File: src/rtl/sm_tc_convert_pipe_pkg.sv
`default_nettype none
// ============================================================================
// Module      : sm_tc_convert_pipe_pkg
// Description : Shared definitions for the sign-magnitude / two's-complement
//               converter.
//               - Mode encodings.
//               - Saturation constants, derived from the lane width.
//               - Lane-slice helper.
// Revision    : 1.0 - initial release
// ============================================================================
package sm_tc_convert_pipe_pkg;

  localparam logic MODE_SM2TC = 1'b0;
  localparam logic MODE_TC2SM = 1'b1;

  // Largest positive two's-complement value in an n-bit word: 2^(n-1)-1.
  function automatic int max_pos(input int n);
    return (1 << (n - 1)) - 1;
  endfunction

  // Magnitude of the most negative n-bit word: 2^(n-1).
  function automatic int min_neg(input int n);
    return 1 << (n - 1);
  endfunction

  // Low bit index of lane 'lane' in a packed vector of n-bit lanes.
  function automatic int lane_lo(input int lane, input int n);
    return lane * n;
  endfunction

endpackage
`default_nettype wire

File: src/rtl/sm_tc_lane.sv
`default_nettype none
// ============================================================================
// Module      : sm_tc_lane
// Description : Per-lane combinational logic of the converter.
//               Stage-1 half:
//                 - XOR of the word with the effective sign.
//                 - Effective sign.
//                 - Overflow pre-check.
//               Stage-2 half:
//                 - +1 increment.
//                 - Saturation mux.
// Ports       : i_mode/i_data/i_sign -> o_s1_x/o_s1_sign/o_s1_ovf (to S1 regs)
//               i_s2_x/i_s2_sign/i_s2_ovf (from S1 regs) -> o_s2_data
// Revision    : 1.0 - initial release
// ============================================================================
module sm_tc_lane
  import sm_tc_convert_pipe_pkg::*;
#(
  parameter int N = 5
) (
  input  logic         i_mode,
  input  logic [N-1:0] i_data,
  input  logic         i_sign,
  output logic [N-1:0] o_s1_x,
  output logic         o_s1_sign,
  output logic         o_s1_ovf,
  input  logic [N-1:0] i_s2_x,
  input  logic         i_s2_sign,
  input  logic         i_s2_ovf,
  output logic [N-1:0] o_s2_data
);

  localparam logic [N-1:0] c_max_pos = N'(max_pos(N));
  localparam logic [N-1:0] c_min_neg = N'(min_neg(N));

  logic         w_sign;
  logic         w_ovf_pos;
  logic         w_ovf_neg;
  logic [N-1:0] w_inc;

  // Both directions share one datapath: negate when the effective sign is
  // set. In TC2SM the sign is the word's msb, in SM2TC it is the input sign.
  assign w_sign    = (i_mode == MODE_TC2SM) ? i_data[N-1] : i_sign;
  assign o_s1_x    = i_data ^ {N{w_sign}};
  assign o_s1_sign = w_sign;

  // Only SM2TC can overflow. A positive magnitude with its msb set does not
  // fit. A negative magnitude fits only up to 2^(N-1).
  assign w_ovf_pos = ~i_sign & i_data[N-1];
  assign w_ovf_neg = i_sign & (i_data > c_min_neg);
  assign o_s1_ovf  = (i_mode == MODE_SM2TC) & (w_ovf_pos | w_ovf_neg);

  assign w_inc     = i_s2_x + N'(i_s2_sign);
  assign o_s2_data = i_s2_ovf ? (i_s2_sign ? c_min_neg : c_max_pos) : w_inc;

endmodule
`default_nettype wire

File: src/rtl/sm_tc_convert_pipe.sv
`default_nettype none
// ============================================================================
// Module      : sm_tc_convert_pipe
// Description : Two-stage pipelined, multi-lane converter between
//               sign-magnitude and two's-complement.
//               - Mode is selected per transaction and travels with the data.
//               - Results that cannot be represented are saturated and flagged.
//               - A saturating counter tracks overflowed lanes.
// Ports       : clk, rst (async, active-low)
//               in_valid/in_ready/in_mode/in_data/in_sign  - upstream
//               out_valid/out_ready/out_mode/out_data/out_sign/out_ovf
//                                                          - downstream
//               ovf_count, cnt_clear                       - overflow counter
// Revision    : 1.0 - initial release
// ============================================================================
module sm_tc_convert_pipe
  import sm_tc_convert_pipe_pkg::*;
#(
  parameter int N     = 5,
  parameter int LANES = 2,
  parameter int CNT_W = 8
) (
  input  logic               clk,
  input  logic               rst,
  input  logic               in_valid,
  output logic               in_ready,
  input  logic               in_mode,
  input  logic [LANES*N-1:0] in_data,
  input  logic [LANES-1:0]   in_sign,
  output logic               out_valid,
  input  logic               out_ready,
  output logic               out_mode,
  output logic [LANES*N-1:0] out_data,
  output logic [LANES-1:0]   out_sign,
  output logic [LANES-1:0]   out_ovf,
  output logic [CNT_W-1:0]   ovf_count,
  input  logic               cnt_clear
);

  localparam int               c_pc_w    = $clog2(LANES + 1);
  localparam int               c_sum_w   = CNT_W + c_pc_w;
  localparam logic [CNT_W-1:0] c_cnt_max = '1;

  logic               r_s1_valid;
  logic               r_s1_mode;
  logic [LANES*N-1:0] r_s1_x;
  logic [LANES-1:0]   r_s1_sign;
  logic [LANES-1:0]   r_s1_ovf;

  logic               r_s2_valid;
  logic               r_s2_mode;
  logic [LANES*N-1:0] r_s2_data;
  logic [LANES-1:0]   r_s2_sign;
  logic [LANES-1:0]   r_s2_ovf;

  logic [CNT_W-1:0]   r_ovf_count;

  logic [LANES*N-1:0] w_s1_x;
  logic [LANES-1:0]   w_s1_sign;
  logic [LANES-1:0]   w_s1_ovf;
  logic [LANES*N-1:0] w_s2_data;
  logic               w_s2_load;
  logic               w_s1_load;
  logic [c_pc_w-1:0]  w_pop;
  logic [c_sum_w-1:0] w_sum;
  logic [CNT_W-1:0]   w_cnt_next;

  generate
    for (genvar i = 0; i < LANES; i++) begin : g_lane
      localparam int c_lo = lane_lo(i, N);
      sm_tc_lane #(.N(N)) u_lane (
        .i_mode    (in_mode),
        .i_data    (in_data[c_lo +: N]),
        .i_sign    (in_sign[i]),
        .o_s1_x    (w_s1_x[c_lo +: N]),
        .o_s1_sign (w_s1_sign[i]),
        .o_s1_ovf  (w_s1_ovf[i]),
        .i_s2_x    (r_s1_x[c_lo +: N]),
        .i_s2_sign (r_s1_sign[i]),
        .i_s2_ovf  (r_s1_ovf[i]),
        .o_s2_data (w_s2_data[c_lo +: N])
      );
    end
  endgenerate

  // Each stage advances when its successor has room. in_ready therefore
  // depends combinationally on out_ready. This gives full throughput
  // without any skid buffer.
  assign w_s2_load = ~r_s2_valid | out_ready;
  assign w_s1_load = ~r_s1_valid | w_s2_load;
  assign in_ready  = w_s1_load;

  always_ff @(posedge clk or negedge rst) begin
    if (!rst) begin
      r_s1_valid <= 1'b0;
      r_s1_mode  <= 1'b0;
      r_s1_x     <= '0;
      r_s1_sign  <= '0;
      r_s1_ovf   <= '0;
    end else if (w_s1_load) begin
      r_s1_valid <= in_valid;
      if (in_valid) begin
        r_s1_mode <= in_mode;
        r_s1_x    <= w_s1_x;
        r_s1_sign <= w_s1_sign;
        r_s1_ovf  <= w_s1_ovf;
      end
    end
  end

  always_ff @(posedge clk or negedge rst) begin
    if (!rst) begin
      r_s2_valid <= 1'b0;
      r_s2_mode  <= 1'b0;
      r_s2_data  <= '0;
      r_s2_sign  <= '0;
      r_s2_ovf   <= '0;
    end else if (w_s2_load) begin
      r_s2_valid <= r_s1_valid;
      if (r_s1_valid) begin
        r_s2_mode <= r_s1_mode;
        r_s2_data <= w_s2_data;
        r_s2_sign <= r_s1_sign;
        r_s2_ovf  <= r_s1_ovf;
      end
    end
  end

  // The sum is wide enough that a full counter plus all lanes cannot wrap
  // before the saturation compare.
  always_comb begin
    w_pop = '0;
    for (int i = 0; i < LANES; i++) begin
      w_pop = w_pop + c_pc_w'(r_s2_ovf[i]);
    end
    w_sum      = c_sum_w'(r_ovf_count) + c_sum_w'(w_pop);
    w_cnt_next = (w_sum > c_sum_w'(c_cnt_max)) ? c_cnt_max : w_sum[CNT_W-1:0];
  end

  always_ff @(posedge clk or negedge rst) begin
    if (!rst) begin
      r_ovf_count <= '0;
    end else if (cnt_clear) begin
      r_ovf_count <= '0;
    end else if (r_s2_valid && out_ready) begin
      r_ovf_count <= w_cnt_next;
    end
  end

  assign out_valid = r_s2_valid;
  assign out_mode  = r_s2_mode;
  assign out_data  = r_s2_data;
  assign out_sign  = r_s2_sign;
  assign out_ovf   = r_s2_ovf;
  assign ovf_count = r_ovf_count;

endmodule
`default_nettype wire

File: config.mk
export PLATFORM = ihp-sg13g2
export DESIGN_NAME = sm_tc_convert_pipe
export DESIGN_NICKNAME = d
export VERILOG_FILES = /design/src/rtl/sm_tc_convert_pipe_pkg.sv /design/src/rtl/sm_tc_lane.sv /design/src/rtl/sm_tc_convert_pipe.sv
export SDC_FILE = /design/constraint.sdc
export NUM_CORES = 1
export LEC_CHECK = 0
export BUFFER_PORTS_ARGS = -buffer_cell sg13g2_buf_2
export CORE_UTILIZATION = 50
export CTS_CLUSTER_DIAMETER = 80
export DETAILED_ROUTE_END_ITERATION = 12
export GPL_TIMING_DRIVEN = 0
export PLACE_DENSITY_LB_ADDON = 0.1
export SYNTH_ARGS = -nofsm -noshare
export SYNTH_HDL_FRONTEND = slang
export SYNTH_HIERARCHICAL = 1
export SYNTH_SLANG_ARGS = --single-unit
File: constraint.sdc
create_clock -name clk -period 1.11 [get_ports clk]
set_clock_uncertainty 0.2 [all_clocks]
set_input_delay 0.222 -clock clk [delete_from_list [all_inputs] [get_ports clk]]
set_output_delay 0.222 -clock clk [all_outputs]
set_load 0.005 [all_outputs]
Word-level counts from Yosys, hierarchy flattened
Index checks and enable logic that the tools add are counted.
{ "op_classes": {"mux": 9, "bitwise": 17, "magnitude_cmp": 3, "n_reduce_logical": 4, "addsub": 4} }
{ "ops": {"columns": ["cell", "n"], "rows": [
  ["two-way mux 8 bit", 3],
  ["two-way mux 5 bit", 4],
  ["adder 5 x 1 -> 5 bit", 2],
  ["greater-than comparator 5 bit, second input constant", 2],
  ["XOR 5 bit", 2],
  ["adder 8 x 2 -> 9 bit", 1],
  ["greater-than comparator 9 x 8 -> 1 bit, second input constant", 1],
  ["AND 1 bit", 6],
  ["NOT 1 bit", 5],
  ["bitwise OR 1 bit", 4],
  ["AND reduction 2 bit", 2],
  ["adder 1 x 1 -> 2 bit", 1],
  ["two-way mux 1 bit", 2],
  ["nonzero test 2 bit", 1],
  ["logical AND 1 bit", 1]
]} }
{ "totals": {"inputBits": 18, "wordCells": 48, "register_bits": 40, "out_inout_bits": 25} }

Longest topological paths before layout
Gate-level depths: netlist (run 1).
{ "depth": {"depth_word": 6, "ltp_mapped": 5, "mapped_depth_nobuf": 4} }

Cells and area by module
The synthesis (run 1) kept the hierarchy.
{ "modules_own_cells": {"columns": ["module", "seq_area_each_um2", "instances", "cells_per_inst", "area_per_inst_um2"], "rows": [
  ["sm_tc_convert_pipe", 1959.6, 1, 123, 3062.7],
  ["sm_tc_lane", 0.0, 2, 35, 406.4]
]} }

Worst setup path after synthesis (run 1)
OpenSTA, ideal clock, no wires.
{ "synth_path": {"path_kind": "input to register", "start": "input out_ready", "end": "register r_s1_sign[0]", "t_required_ns": 0.788, "slack_ns": 0.031, "arrival_ns": 0.757, "cell_stages": 4, "setup_time_ns": 0.122, "n_path_buf": 1, "cell_sequence": "nand3b_1 > nand2_2 > buf_8 > mux2_1"} }
{ "synth_between": {"elab_chain_cells": 3} }
{ "synth_rtl": {"columns": ["item", "line_no", "text"], "rows": [
  ["start: declaration", "sm_tc_convert_pipe.sv:31", "input logic out_ready,"],
  ["bitwise OR 1 bit", "sm_tc_convert_pipe.sv:89", "assign w_s2_load = ~r_s2_valid | out_ready;"],
  ["bitwise OR 1 bit", "sm_tc_convert_pipe.sv:90", "assign w_s1_load = ~r_s1_valid | w_s2_load;"],
  ["AND reduction 2 bit (no line)", null, null],
  ["end signal: assignment", "sm_tc_convert_pipe.sv:105", "r_s1_sign <= w_s1_sign;"],
  ["end: declaration", "sm_tc_convert_pipe.sv:47", "logic [LANES-1:0] r_s1_sign;"]
]} }
No other way between the ends.
A chain may end at the register's enable or synchronous reset.

Worst setup path after layout (run 1)
{ "layout_path": {"start": "register r_s2_ovf[1] (netlist: out_ovf[1])", "end": "register r_ovf_count[6] (netlist: ovf_count[6])"} }
{ "layout_between": {"elab_chain_cells": 6} }
{ "layout_rtl": {"columns": ["item", "line_no", "text"], "rows": [
  ["start: declaration", "sm_tc_convert_pipe.sv:54", "logic [LANES-1:0] r_s2_ovf;"],
  ["start signal: assignment", "sm_tc_convert_pipe.sv:124", "r_s2_ovf <= r_s1_ovf;"],
  ["adder 1 x 1 -> 2 bit (*)", "sm_tc_convert_pipe.sv:134", "w_pop = w_pop + c_pc_w'(r_s2_ovf[i]);"],
  ["adder 8 x 2 -> 9 bit (*)", "sm_tc_convert_pipe.sv:136", "w_sum = c_sum_w'(r_ovf_count) + c_sum_w'(w_pop);"],
  ["greater-than comparator 9 x 8 -> 1 bit", "sm_tc_convert_pipe.sv:137", "w_cnt_next = (w_sum > c_sum_w'(c_cnt_max)) ? c_cnt_max : w_sum[CNT_W-1:0];"],
  ["two-way mux 8 bit (*)", "sm_tc_convert_pipe.sv:137", null],
  ["two-way mux 8 bit (*)", "sm_tc_convert_pipe.sv:145", "end else if (r_s2_valid && out_ready) begin"],
  ["two-way mux 8 bit (*)", "sm_tc_convert_pipe.sv:143", "end else if (cnt_clear) begin"],
  ["end signal: assignment", "sm_tc_convert_pipe.sv:146", "r_ovf_count <= w_cnt_next;"],
  ["end: declaration", "sm_tc_convert_pipe.sv:56", "logic [CNT_W-1:0] r_ovf_count;"]
]} }
Mark *: on every way between the ends. The rest lies on a longest branch, timed or not. The select of a mux whose other input is x is not followed.

==> impl_metrics.json, run 1 <==
{
  "drtIter0Drc": 105,
  "setup_slack_ns": -0.0478,
  "hold_viol_final": 0,
  "failed_checks": "negative setup slack",
  "dieWidth_um": 123,
  "antenna_left": 0,
  "grt_remaining_overflow": 0,
  "seq_area_frac_synth_pct": 50.6,
  "gp_routability_congestion": 0.493,
  "vias": 1694,
  "n_antenna_cell": 0,
  "placed_area_sq_um": 4330,
  "hp-class": "in2reg",
  "firstDrtPassIters": 4,
  "leakagePower_nw": 186,
  "worst_slew_pin_slew_ns": 0.245,
  "dp_hpwl_mm": 5.14,
  "cts_buffers": 9,
  "slew_violations": 0,
  "drv_fanout": 0,
  "p_total_mw": 3.98,
  "metal4_wirelength_um": 137,
  "whs_ns": 0.0397,
  "via_per_inst": 5.96,
  "clkSinkCount": 40,
  "postSynthCellCount": 193,
  "cp_cell_sequence": "o21ai_1 -> buf_1 -> a21oi_2 -> buf_1 -> a221oi_1",
  "period_minus_slack_ns": 1.16,
  "grt_pass1_vias": 1752,
  "io_buffers": 41,
  "critPathCaptureType": "register",
  "grt_max_degree": 9,
  "cts_root_buffer": "buf_4",
  "rows": 22,
  "cp_data_required_time_ns": 0.99,
  "power-per-cell-area_nw_per_um2": 821,
  "synth_nets": 211,
  "period_share_pct": 104,
  "grt_setup_unrepaired": "yes",
  "drt-metal2-wl_mm": 3.96,
  "cpMostUsedCell": "buf_1",
  "drive_gt1_share_pct": 33.1,
  "outcome": "complete, but fails checks",
  "final_common_cell": "buf_2",
  "grtUsageTotal_pct": 6.55,
  "layout_common_cells": "buf_2, mux2_1, buf_1, dfrbpq_1, inv_1",
  "grt_pass1_wl_mm": 11.2,
  "metal3_length_mm": 3.02,
  "fp.dieArea_sq_um": 15100,
  "synth_cell_type_count": 28,
  "ys.flop_type": "dfrbpq_1",
  "crit_family": "compound AO/OA/AOI/OAI gates",
  "routedWlPerCell_um": 25.1,
  "cts_tree": "done",
  "die_y_um": 123,
  "fin_area_sq_um": 4850,
  "worst_path_largest_cell_delay_ns": 0.20,
  "finalSetupViolCount": 6,
  "htreeDepth": 3,
  "fillers": 355,
  "max-cap-violations": 0,
  "nets": 304,
  "areaGrowthSynthToFinish_pct": 25.2,
  "antenna_found_initial": 0,
  "path_buf_inv": 2,
  "slowest_stage": "dfrbpq_2",
  "ir_worst_vdd_mv": 5.12,
  "cts_buffer_depth": 2,
  "synth-seq-cells": 40,
  "ys_warn_count": 5,
  "slew_headroom_pct": 90.2,
  "core_area_sq_um": 7260,
  "synth_area_sq_um": 3880,
  "place_ws_ns": -0.378,
  "worstSetupPathType": "reg2reg",
  "critPathLaunchType": "register",
  "fmax_mhz": 864,
  "boundaryPins": 43,
  "critPathMaxFanout": 5,
  "clk_latency_ns": 0.22,
  "clk_pin_slew_ns": 0.04,
  "tap_cells": 0,
  "routed_wirelength_mm": 7.12,
  "drc": 0,
  "critical_path_arrival_ns": 1.04,
  "initial_core_util_pct": 53.3,
  "syn_area_per_cell_sq_um": 20.1
}
[cell families (layout without fill, tap and decap cells)]
group	Yosys count	count (layout)	share of synthesized area [%]
xor gates and xnor gates	13	13	4.87
buffers and inverters	18	109	5.52
muxes	38	38	17.8
AOI/OAI and AO/OA	28	28	7.77
DFF	40	40	50.6
and+or+nand+nor	56	56	13.5
[layout make-up]
cell class	instances	area, sq um	share of cell area [%]
sequential	40	1980	40.8
inverter	13	70.8	1.46
multi-input combinational	135	1750	36.0
clock buffer	9	131	2.69
timing repair buffer	83	816	16.8
buffer	4	107	2.21
[report_power, final]
part | internal (mW) | total, mW | switching [mW]
logic | 0.530 | 0.862 | 0.332
registers | 2.35 | 2.51 | 0.154
clock network | 0.297 | 0.611 | 0.314
[Yosys cell counts, types with 3 or more instances]
cell type	n	area share, %
a21oi_1	12	2.8
a21oi_2	4	1.5
a22oi_1	4	1.1
and2_1	6	1.4
dfrbpq_1	40	51
inv_1	13	1.8
mux2_1	38	18
nand2_1	7	1.3
nand2b_1	9	2.1
nand3_1	3	0.70
nand4_1	6	1.7
nor2_1	9	1.7
nor2b_1	3	0.70
nor3_1	4	0.94
o21ai_1	4	0.94
xnor2_1	5	1.9
xor2_1	8	3.0
[worst paths after layout]
path                                         from                       end  slack, ns  depth (start not counted)
min reg2reg                r_s1_valid$_DFFE_PN0P_     out_valid$_DFFE_PN0P_       0.11                          1
max                        out_ovf[1]$_DFFE_PN0P_  ovf_count[6]$_DFFE_PN0P_      -0.05                          5
max in group asynchronous                     rst   out_sign[1]$_DFFE_PN0P_       0.21                          3
max reg2reg                out_ovf[1]$_DFFE_PN0P_  ovf_count[6]$_DFFE_PN0P_      -0.05                          5
min in group asynchronous                     rst  ovf_count[5]$_DFFE_PN0P_       0.18                          2
min                                       in_mode     r_s1_mode$_DFFE_PN0P_       0.04                          2
[sequential cells by signal (all words and copies together), names as in the netlist]
| signal | flops |
|---|---|
| r_s1_valid | 1 |
| r_s1_ovf | 2 |
| out_valid | 1 |
| out_sign | 2 |
| out_mode | 1 |
| out_data | 10 |
| r_s1_sign | 2 |
| r_s1_mode | 1 |
| ovf_count | 8 |
| r_s1_x | 10 |
| out_ovf | 2 |
[metal layers]
layer   global-route usage (%)  vias to the layer above  part of all wire (%)
Metal5                       0                        -                     0
Metal4                  0.0611                        0                   1.9
Metal3                    9.72                       29                    42
Metal2                    17.4                      770                    56
Metal1                       -                      895                     -
[repair_timing]
item                                   in CTS  in global routing
pin swaps                                   8                 14
cloned                                      0                  0
gates resized for setup                    22                 23
setup endpoints to repair                  27                 35
setup buffers                              17                 12
endpoints found under the hold margin       2                  0
hold buffers                                2                  0
[stage by stage]
step           std cells  setup TNS (ns)  utilization [%]
2_1_floorplan        193               0                -
3_3_place_gp         234           -2.94             58.5
3_5_place_dp         245           -6.22             59.6
4_1_cts              273         -0.0991             64.6
5_1_grt              284           -1.51             66.8
6_report             284          -0.196             66.8
Note: power is estimated with default switching activity, not from simulation.
==> run 2: changes to the inputs <==
--- a/config.mk
+++ b/config.mk
@@ -10,7 +10,7 @@
 export CTS_CLUSTER_DIAMETER = 80
 export DETAILED_ROUTE_END_ITERATION = 12
 export GPL_TIMING_DRIVEN = 0
-export PLACE_DENSITY_LB_ADDON = 0.1
+export PLACE_DENSITY = 0.73
 export SYNTH_ARGS = -nofsm -noshare
 export SYNTH_HDL_FRONTEND = slang
 export SYNTH_HIERARCHICAL = 1
==> run 2 against run 1 <==
Effect of this change:
- the flow still finishes with violations (negative setup slack)
- utilization is 2.0 points lower
- sequential power about the same
- via count decreased by 7.0%
- critical endpoint unchanged
- cell area decreased by 3.0%
- highest routed layer unchanged
- clock power fell by 1%
- wire length shrank 7.3%
==> impl_metrics.json, run 2 (same netlist as run 1, synthesis figures left out) <==
{
  "cts_tree": "done",
  "grt_pass1_wl_mm": 10.2,
  "power-per-cell-area_nw_per_um2": 832,
  "layout_common_cells": "buf_2, mux2_1, dfrbpq_1",
  "slew_violations": 0,
  "initial_core_util_pct": 53.3,
  "hp-class": "in2reg",
  "worstSetupPathType": "reg2reg",
  "finish.utilization_pct": 64.8,
  "metal4_wirelength_um": 80,
  "n_antenna_cell": 0,
  "routed_wirelength_mm": 6.60,
  "dieWidth_um": 123,
  "critical_path_arrival_ns": 1.03,
  "worst_slew_pin_slew_ns": 0.243,
  "outcome": "complete, but fails checks",
  "cts_buffer_depth": 2,
  "period_minus_slack_ns": 1.16,
  "drc": 0,
  "antenna_left": 0,
  "failed_checks": "negative setup slack",
  "switching_share_pct": 19.7,
  "worst_path_largest_cell_delay_ns": 0.20,
  "p_switching_mw": 0.771,
  "dp_hpwl_mm": 4.81,
  "grt_max_degree": 9,
  "fin_area_sq_um": 4710,
  "final_common_cell": "buf_2",
  "cp_data_required_time_ns": 0.99,
  "drive_gt1_share_pct": 31.4,
  "setup_slack_ns": -0.0472,
  "grt_pass1_vias": 1634,
  "p_comb_share_pct": 20.6,
  "cp_cell_sequence": "o21ai_1 -> buf_2 -> a21oi_2 -> nand3_1 -> a221oi_1",
  "critPathCaptureType": "register",
  "core_area_sq_um": 7260,
  "dp_cells": 246,
  "areaGrowthSynthToFinish_pct": 21.5,
  "io_buffers": 41,
  "critPathLaunchType": "register",
  "grtUsageTotal_pct": 5.97,
  "slowest_stage": "dfrbpq_2",
  "drt-metal2-wl_mm": 3.59,
  "clk_pin_slew_ns": 0.04,
  "die_y_um": 123,
  "finalSetupViolCount": 11,
  "slew_headroom_pct": 90.3,
  "grt_setup_unrepaired": "yes",
  "drtIter0Drc": 53,
  "fp.dieArea_sq_um": 15100,
  "tap_cells": 0,
  "power_frac_clock_pct": 15.4,
  "hold_viol_final": 0,
  "leakagePower_nw": 193,
  "ir_worst_vdd_mv": 5.95,
  "instances_no_fill": 274,
  "clk_latency_ns": 0.22,
  "boundaryPins": 43,
  "max-cap-violations": 0,
  "grt_remaining_overflow": 0,
  "path_buf_inv": 1,
  "period_share_pct": 104,
  "cts_root_buffer": "buf_4",
  "vias": 1575,
  "routedWlPerCell_um": 24.1,
  "htreeDepth": 3,
  "p_int_mw": 3.14,
  "cts_buffers": 9,
  "power_frac_seq_pct": 64.0,
  "antenna_found_initial": 0,
  "critPathMaxFanout": 5,
  "firstDrtPassIters": 4,
  "via_per_inst": 5.75,
  "fmax_mhz": 864,
  "nets": 294,
  "clkSinkCount": 40,
  "metal3_length_mm": 2.93,
  "drv_fanout": 0,
  "crit_family": "compound AO/OA/AOI/OAI gates",
  "placed_area_sq_um": 4330,
  "gp_routability_congestion": 0.500,
  "rows": 22
}
-- run 2: cell count changes in the layout (fill, tap and decap cells not counted), sizes merged --
cell | before | now
buf | 94 | 84
-- run 2: final timing paths --
check	start	end	slack (ns)	cells past startpoint
min in group asynchronous	rst	ovf_count[1]$_DFFE_PN0P_	0.12	2
worst min register to register	ovf_count[3]$_DFFE_PN0P_	ovf_count[3]$_DFFE_PN0P_	0.12	2
max in group asynchronous	rst	out_sign[0]$_DFFE_PN0P_	0.26	3
worst max-delay path	ovf_count[0]$_DFFE_PN0P_	ovf_count[6]$_DFFE_PN0P_	-0.05	5
worst max register to register	ovf_count[0]$_DFFE_PN0P_	ovf_count[6]$_DFFE_PN0P_	-0.05	5
worst min-delay path	in_mode	r_s1_mode$_DFFE_PN0P_	0.04	2
-- run 2: power groups by stage --
stage          Sequential, mW  Clock, mW  Combinational, mW
6_report                 2.51      0.604              0.807
5_1_grt                  2.54      0.670              0.894
4_1_cts                  2.51      0.611              0.831
3_5_place_dp             2.53          0              0.764
3_3_place_gp             2.53          0              0.737
2_1_floorplan            2.49          0              0.479
-- run 2: metal layers --
layer / track usage (%) / vias up / part of all wire [%]
Metal5: 0 / - / 0
Metal4: 0 / 0 / 1.2
Metal3: 9.51 / 14 / 44
Metal2: 15.0 / 687 / 54
Metal1: - / 874 / -
-- run 2: cell type report --
cell class                      instances  area [sq um]
Multi-Input combinational cell        135          1730
Fill cell                             352          2560
Sequential cell                        40          1980
Inverter                               13          70.8
Timing Repair Buffer                   74           746
Clock buffer                            9           131
Buffer                                  3          52.6
-- run 2: worst register-to-register path, stage delays in order, from the launching register on --
cell,delay [ns]
dfrbpq_2,0.20
o21ai_1,0.07
buf_2,0.10
a21oi_2,0.14
nand3_1,0.14
a221oi_1,0.17
-- run 2: repair_timing --
item / in CTS / in global routing
hold buffers: 2 / 0
gates resized for setup: 20 / 13
setup buffers: 12 / 7
endpoints found under the hold margin: 2 / 0
pin swaps: 7 / 8
endpoints found under the setup margin: 28 / 30
-- run 2: through the flow --
step / hold WS, ns / power [mW] / setup TNS (ns) / worst slack, ns
final: 0.0397 / 3.92 / -0.0811 / -0.0472
after global routing: 0.0313 / 4.11 / -0.772 / -0.0973
after CTS: 0.0352 / 3.95 / -0.00759 / -0.00759
after detailed placement: 0.105 / 3.30 / -5.69 / -0.333
after global placement: 0.0970 / 3.26 / -3.36 / -0.119
after floorplan: 0.0832 / 2.97 / 0 / 0.0306
==> run 3: changes to the inputs <==
--- a/config.mk
+++ b/config.mk
@@ -10,7 +10,7 @@
 export CTS_CLUSTER_DIAMETER = 80
 export DETAILED_ROUTE_END_ITERATION = 12
 export GPL_TIMING_DRIVEN = 0
-export PLACE_DENSITY = 0.73
+export PLACE_DENSITY_LB_ADDON = 0.12
 export SYNTH_ARGS = -nofsm -noshare
 export SYNTH_HDL_FRONTEND = slang
 export SYNTH_HIERARCHICAL = 1
==> run 3 against run 2 <==
Effect of this change:
- the run still ends with negative setup slack unresolved
- combinational power barely moved
- wire length rose by 6.8%
- maximum frequency rose by 0.98%
- hold slack improved by 0.0087 ns
- power rose by 0.12%
- clock power barely moved
- die area did not move
- clock-buffer cell count did not move
- register-to-register slack barely moved
- critical path depth rose by 1
- sequential share of layout area barely moved
- largest power group unchanged
==> impl_metrics.json, run 3 (same netlist as run 1, synthesis figures left out) <==
{
  "outcome": "complete, but fails checks",
  "failed_checks": "negative setup slack",
  "cts_buffers": 9,
  "cp_cell_sequence": "buf_8 -> nand3_1 -> a21oi_2 -> buf_2 -> nand4_1 -> a21oi_1",
  "slew_headroom_pct": 90.8,
  "critical_path_arrival_ns": 1.04,
  "critPathLaunchType": "register",
  "p_total_mw": 3.92,
  "initial_core_util_pct": 53.3,
  "hp-class": "in2reg",
  "slew_violations": 0,
  "io_buffers": 41,
  "boundaryPins": 43,
  "gp_routability_congestion": 0.505,
  "ir_worst_vdd_mv": 7.08,
  "drive_gt1_share_pct": 30.5,
  "core_area_sq_um": 7260,
  "grt_pass1_vias": 1740,
  "instances_no_fill": 272,
  "cts_tree": "done",
  "antenna_left": 0,
  "drc": 0,
  "dp_cells": 246,
  "finalSetupViolCount": 5,
  "drt-metal2-wl_mm": 3.85,
  "critPathMaxFanout": 4,
  "dieWidth_um": 123,
  "areaGrowthSynthToFinish_pct": 21.2,
  "vias": 1678,
  "place_ws_ns": -0.385,
  "nets": 292,
  "clkSinkCount": 40,
  "period_minus_slack_ns": 1.15,
  "die_y_um": 123,
  "grt_max_degree": 9,
  "metal4_wirelength_um": 209,
  "layout_common_cells": "buf_2, mux2_1, dfrbpq_1",
  "critPathCaptureType": "register",
  "max-cap-violations": 0,
  "min_path_cells": 3,
  "firstDrtPassIters": 4,
  "hold_viol_final": 0,
  "slowest_stage": "dfrbpq_2",
  "worstSetupPathType": "reg2reg",
  "grt_pass1_wl_mm": 11.4,
  "htreeDepth": 3,
  "period_share_pct": 103,
  "whs_ns": 0.0484,
  "worst_slew_pin_slew_ns": 0.230,
  "fmax_mhz": 873,
  "n_antenna_cell": 0,
  "metal3_length_mm": 2.99,
  "regToRegSetupSlack_ns": -0.04,
  "clk_latency_ns": 0.22,
  "rows": 22,
  "cts_buffer_depth": 2,
  "routedWlPerCell_um": 25.9,
  "cts_root_buffer": "buf_4",
  "drtIter0Drc": 112,
  "tns_ns": -0.104,
  "cp_data_required_time_ns": 1.00,
  "leakagePower_nw": 190,
  "grt_remaining_overflow": 0,
  "ff2ff_path_depth": 6,
  "via_per_inst": 6.17,
  "grt_setup_unrepaired": "yes",
  "drv_fanout": 0,
  "grtUsageTotal_pct": 6.68,
  "worst_path_largest_cell_delay_ns": 0.21,
  "fp.dieArea_sq_um": 15100,
  "clk_pin_slew_ns": 0.04,
  "power-per-cell-area_nw_per_um2": 835,
  "final_common_cell": "buf_2",
  "setup_slack_ns": -0.0359,
  "tap_cells": 0,
  "routed_wirelength_mm": 7.05,
  "dp_hpwl_mm": 5.30,
  "antenna_found_initial": 0
}
[run 3: changes by cell type in the layout (fill, tap and decap cells not counted), sizes merged]
| cell | before | now |
|---|---|---|
| buf | 84 | 82 |
[run 3: final timing paths]
| check | from | to |
|---|---|---|
| worst min register to register | r_s1_valid$_DFFE_PN0P_ | out_valid$_DFFE_PN0P_ |
| max in group asynchronous | rst | out_data[6]$_DFFE_PN0P_ |
| worst max-delay path | out_valid$_DFFE_PN0P_ | ovf_count[7]$_DFFE_PN0P_ |
| worst min-delay path | out_ready | out_valid$_DFFE_PN0P_ |
| worst max register to register | out_valid$_DFFE_PN0P_ | ovf_count[7]$_DFFE_PN0P_ |
| min in group asynchronous | rst | r_s1_x[3]$_DFFE_PN0P_ |
[run 3: per-stage QoR]
| step | area, sq um | util, % |
|---|---|---|
| floorplan | 3880 | - |
| global placement | 4250 | 58.5 |
| detailed placement | 4330 | 59.7 |
| CTS | 4690 | 64.6 |
| global route | 4700 | 64.7 |
| finish | 4700 | 64.7 |
[run 3: power breakdown]
part           internal [mW]  switching (mW)
clock network          0.297           0.306
logic                  0.492           0.316
registers               2.35           0.158
total                   3.14           0.779
[run 3: metal layers]
metal | vias up | GRT usage [%] | share of wire, %
Metal2 | 760 | 17.8 | 55
Metal5 | - | 0 | 0
Metal3 | 42 | 9.95 | 42
Metal4 | 0 | 0 | 3.0
Metal1 | 876 | - | -
[run 3: layout make-up]
cell class              count  area [sq um]
clock buffers               9           131
multi-input cells         135          1720
repair buffers             72           746
inverters                  13          70.8
fillers                   374          2570
plain buffers               3          52.6
flip-flops and latches     40          1970
[run 3: timing repair]
item                       CTS  global route
gates cloned                 0             0
pin swaps                    9             7
resized for setup           24            10
setup buffers               14             3
hold endpoints to repair     2             0
setup endpoints to repair   26            31
hold buffers                 2             0
[run 3: worst max-delay path, delay by kind of cell (launching register included)]
kind	cells	cell delay, ns
AOI/OAI and AO/OA	2	0.23
buffers and inverters	2	0.20
DFF	1	0.21
and+or+nand+nor	2	0.19
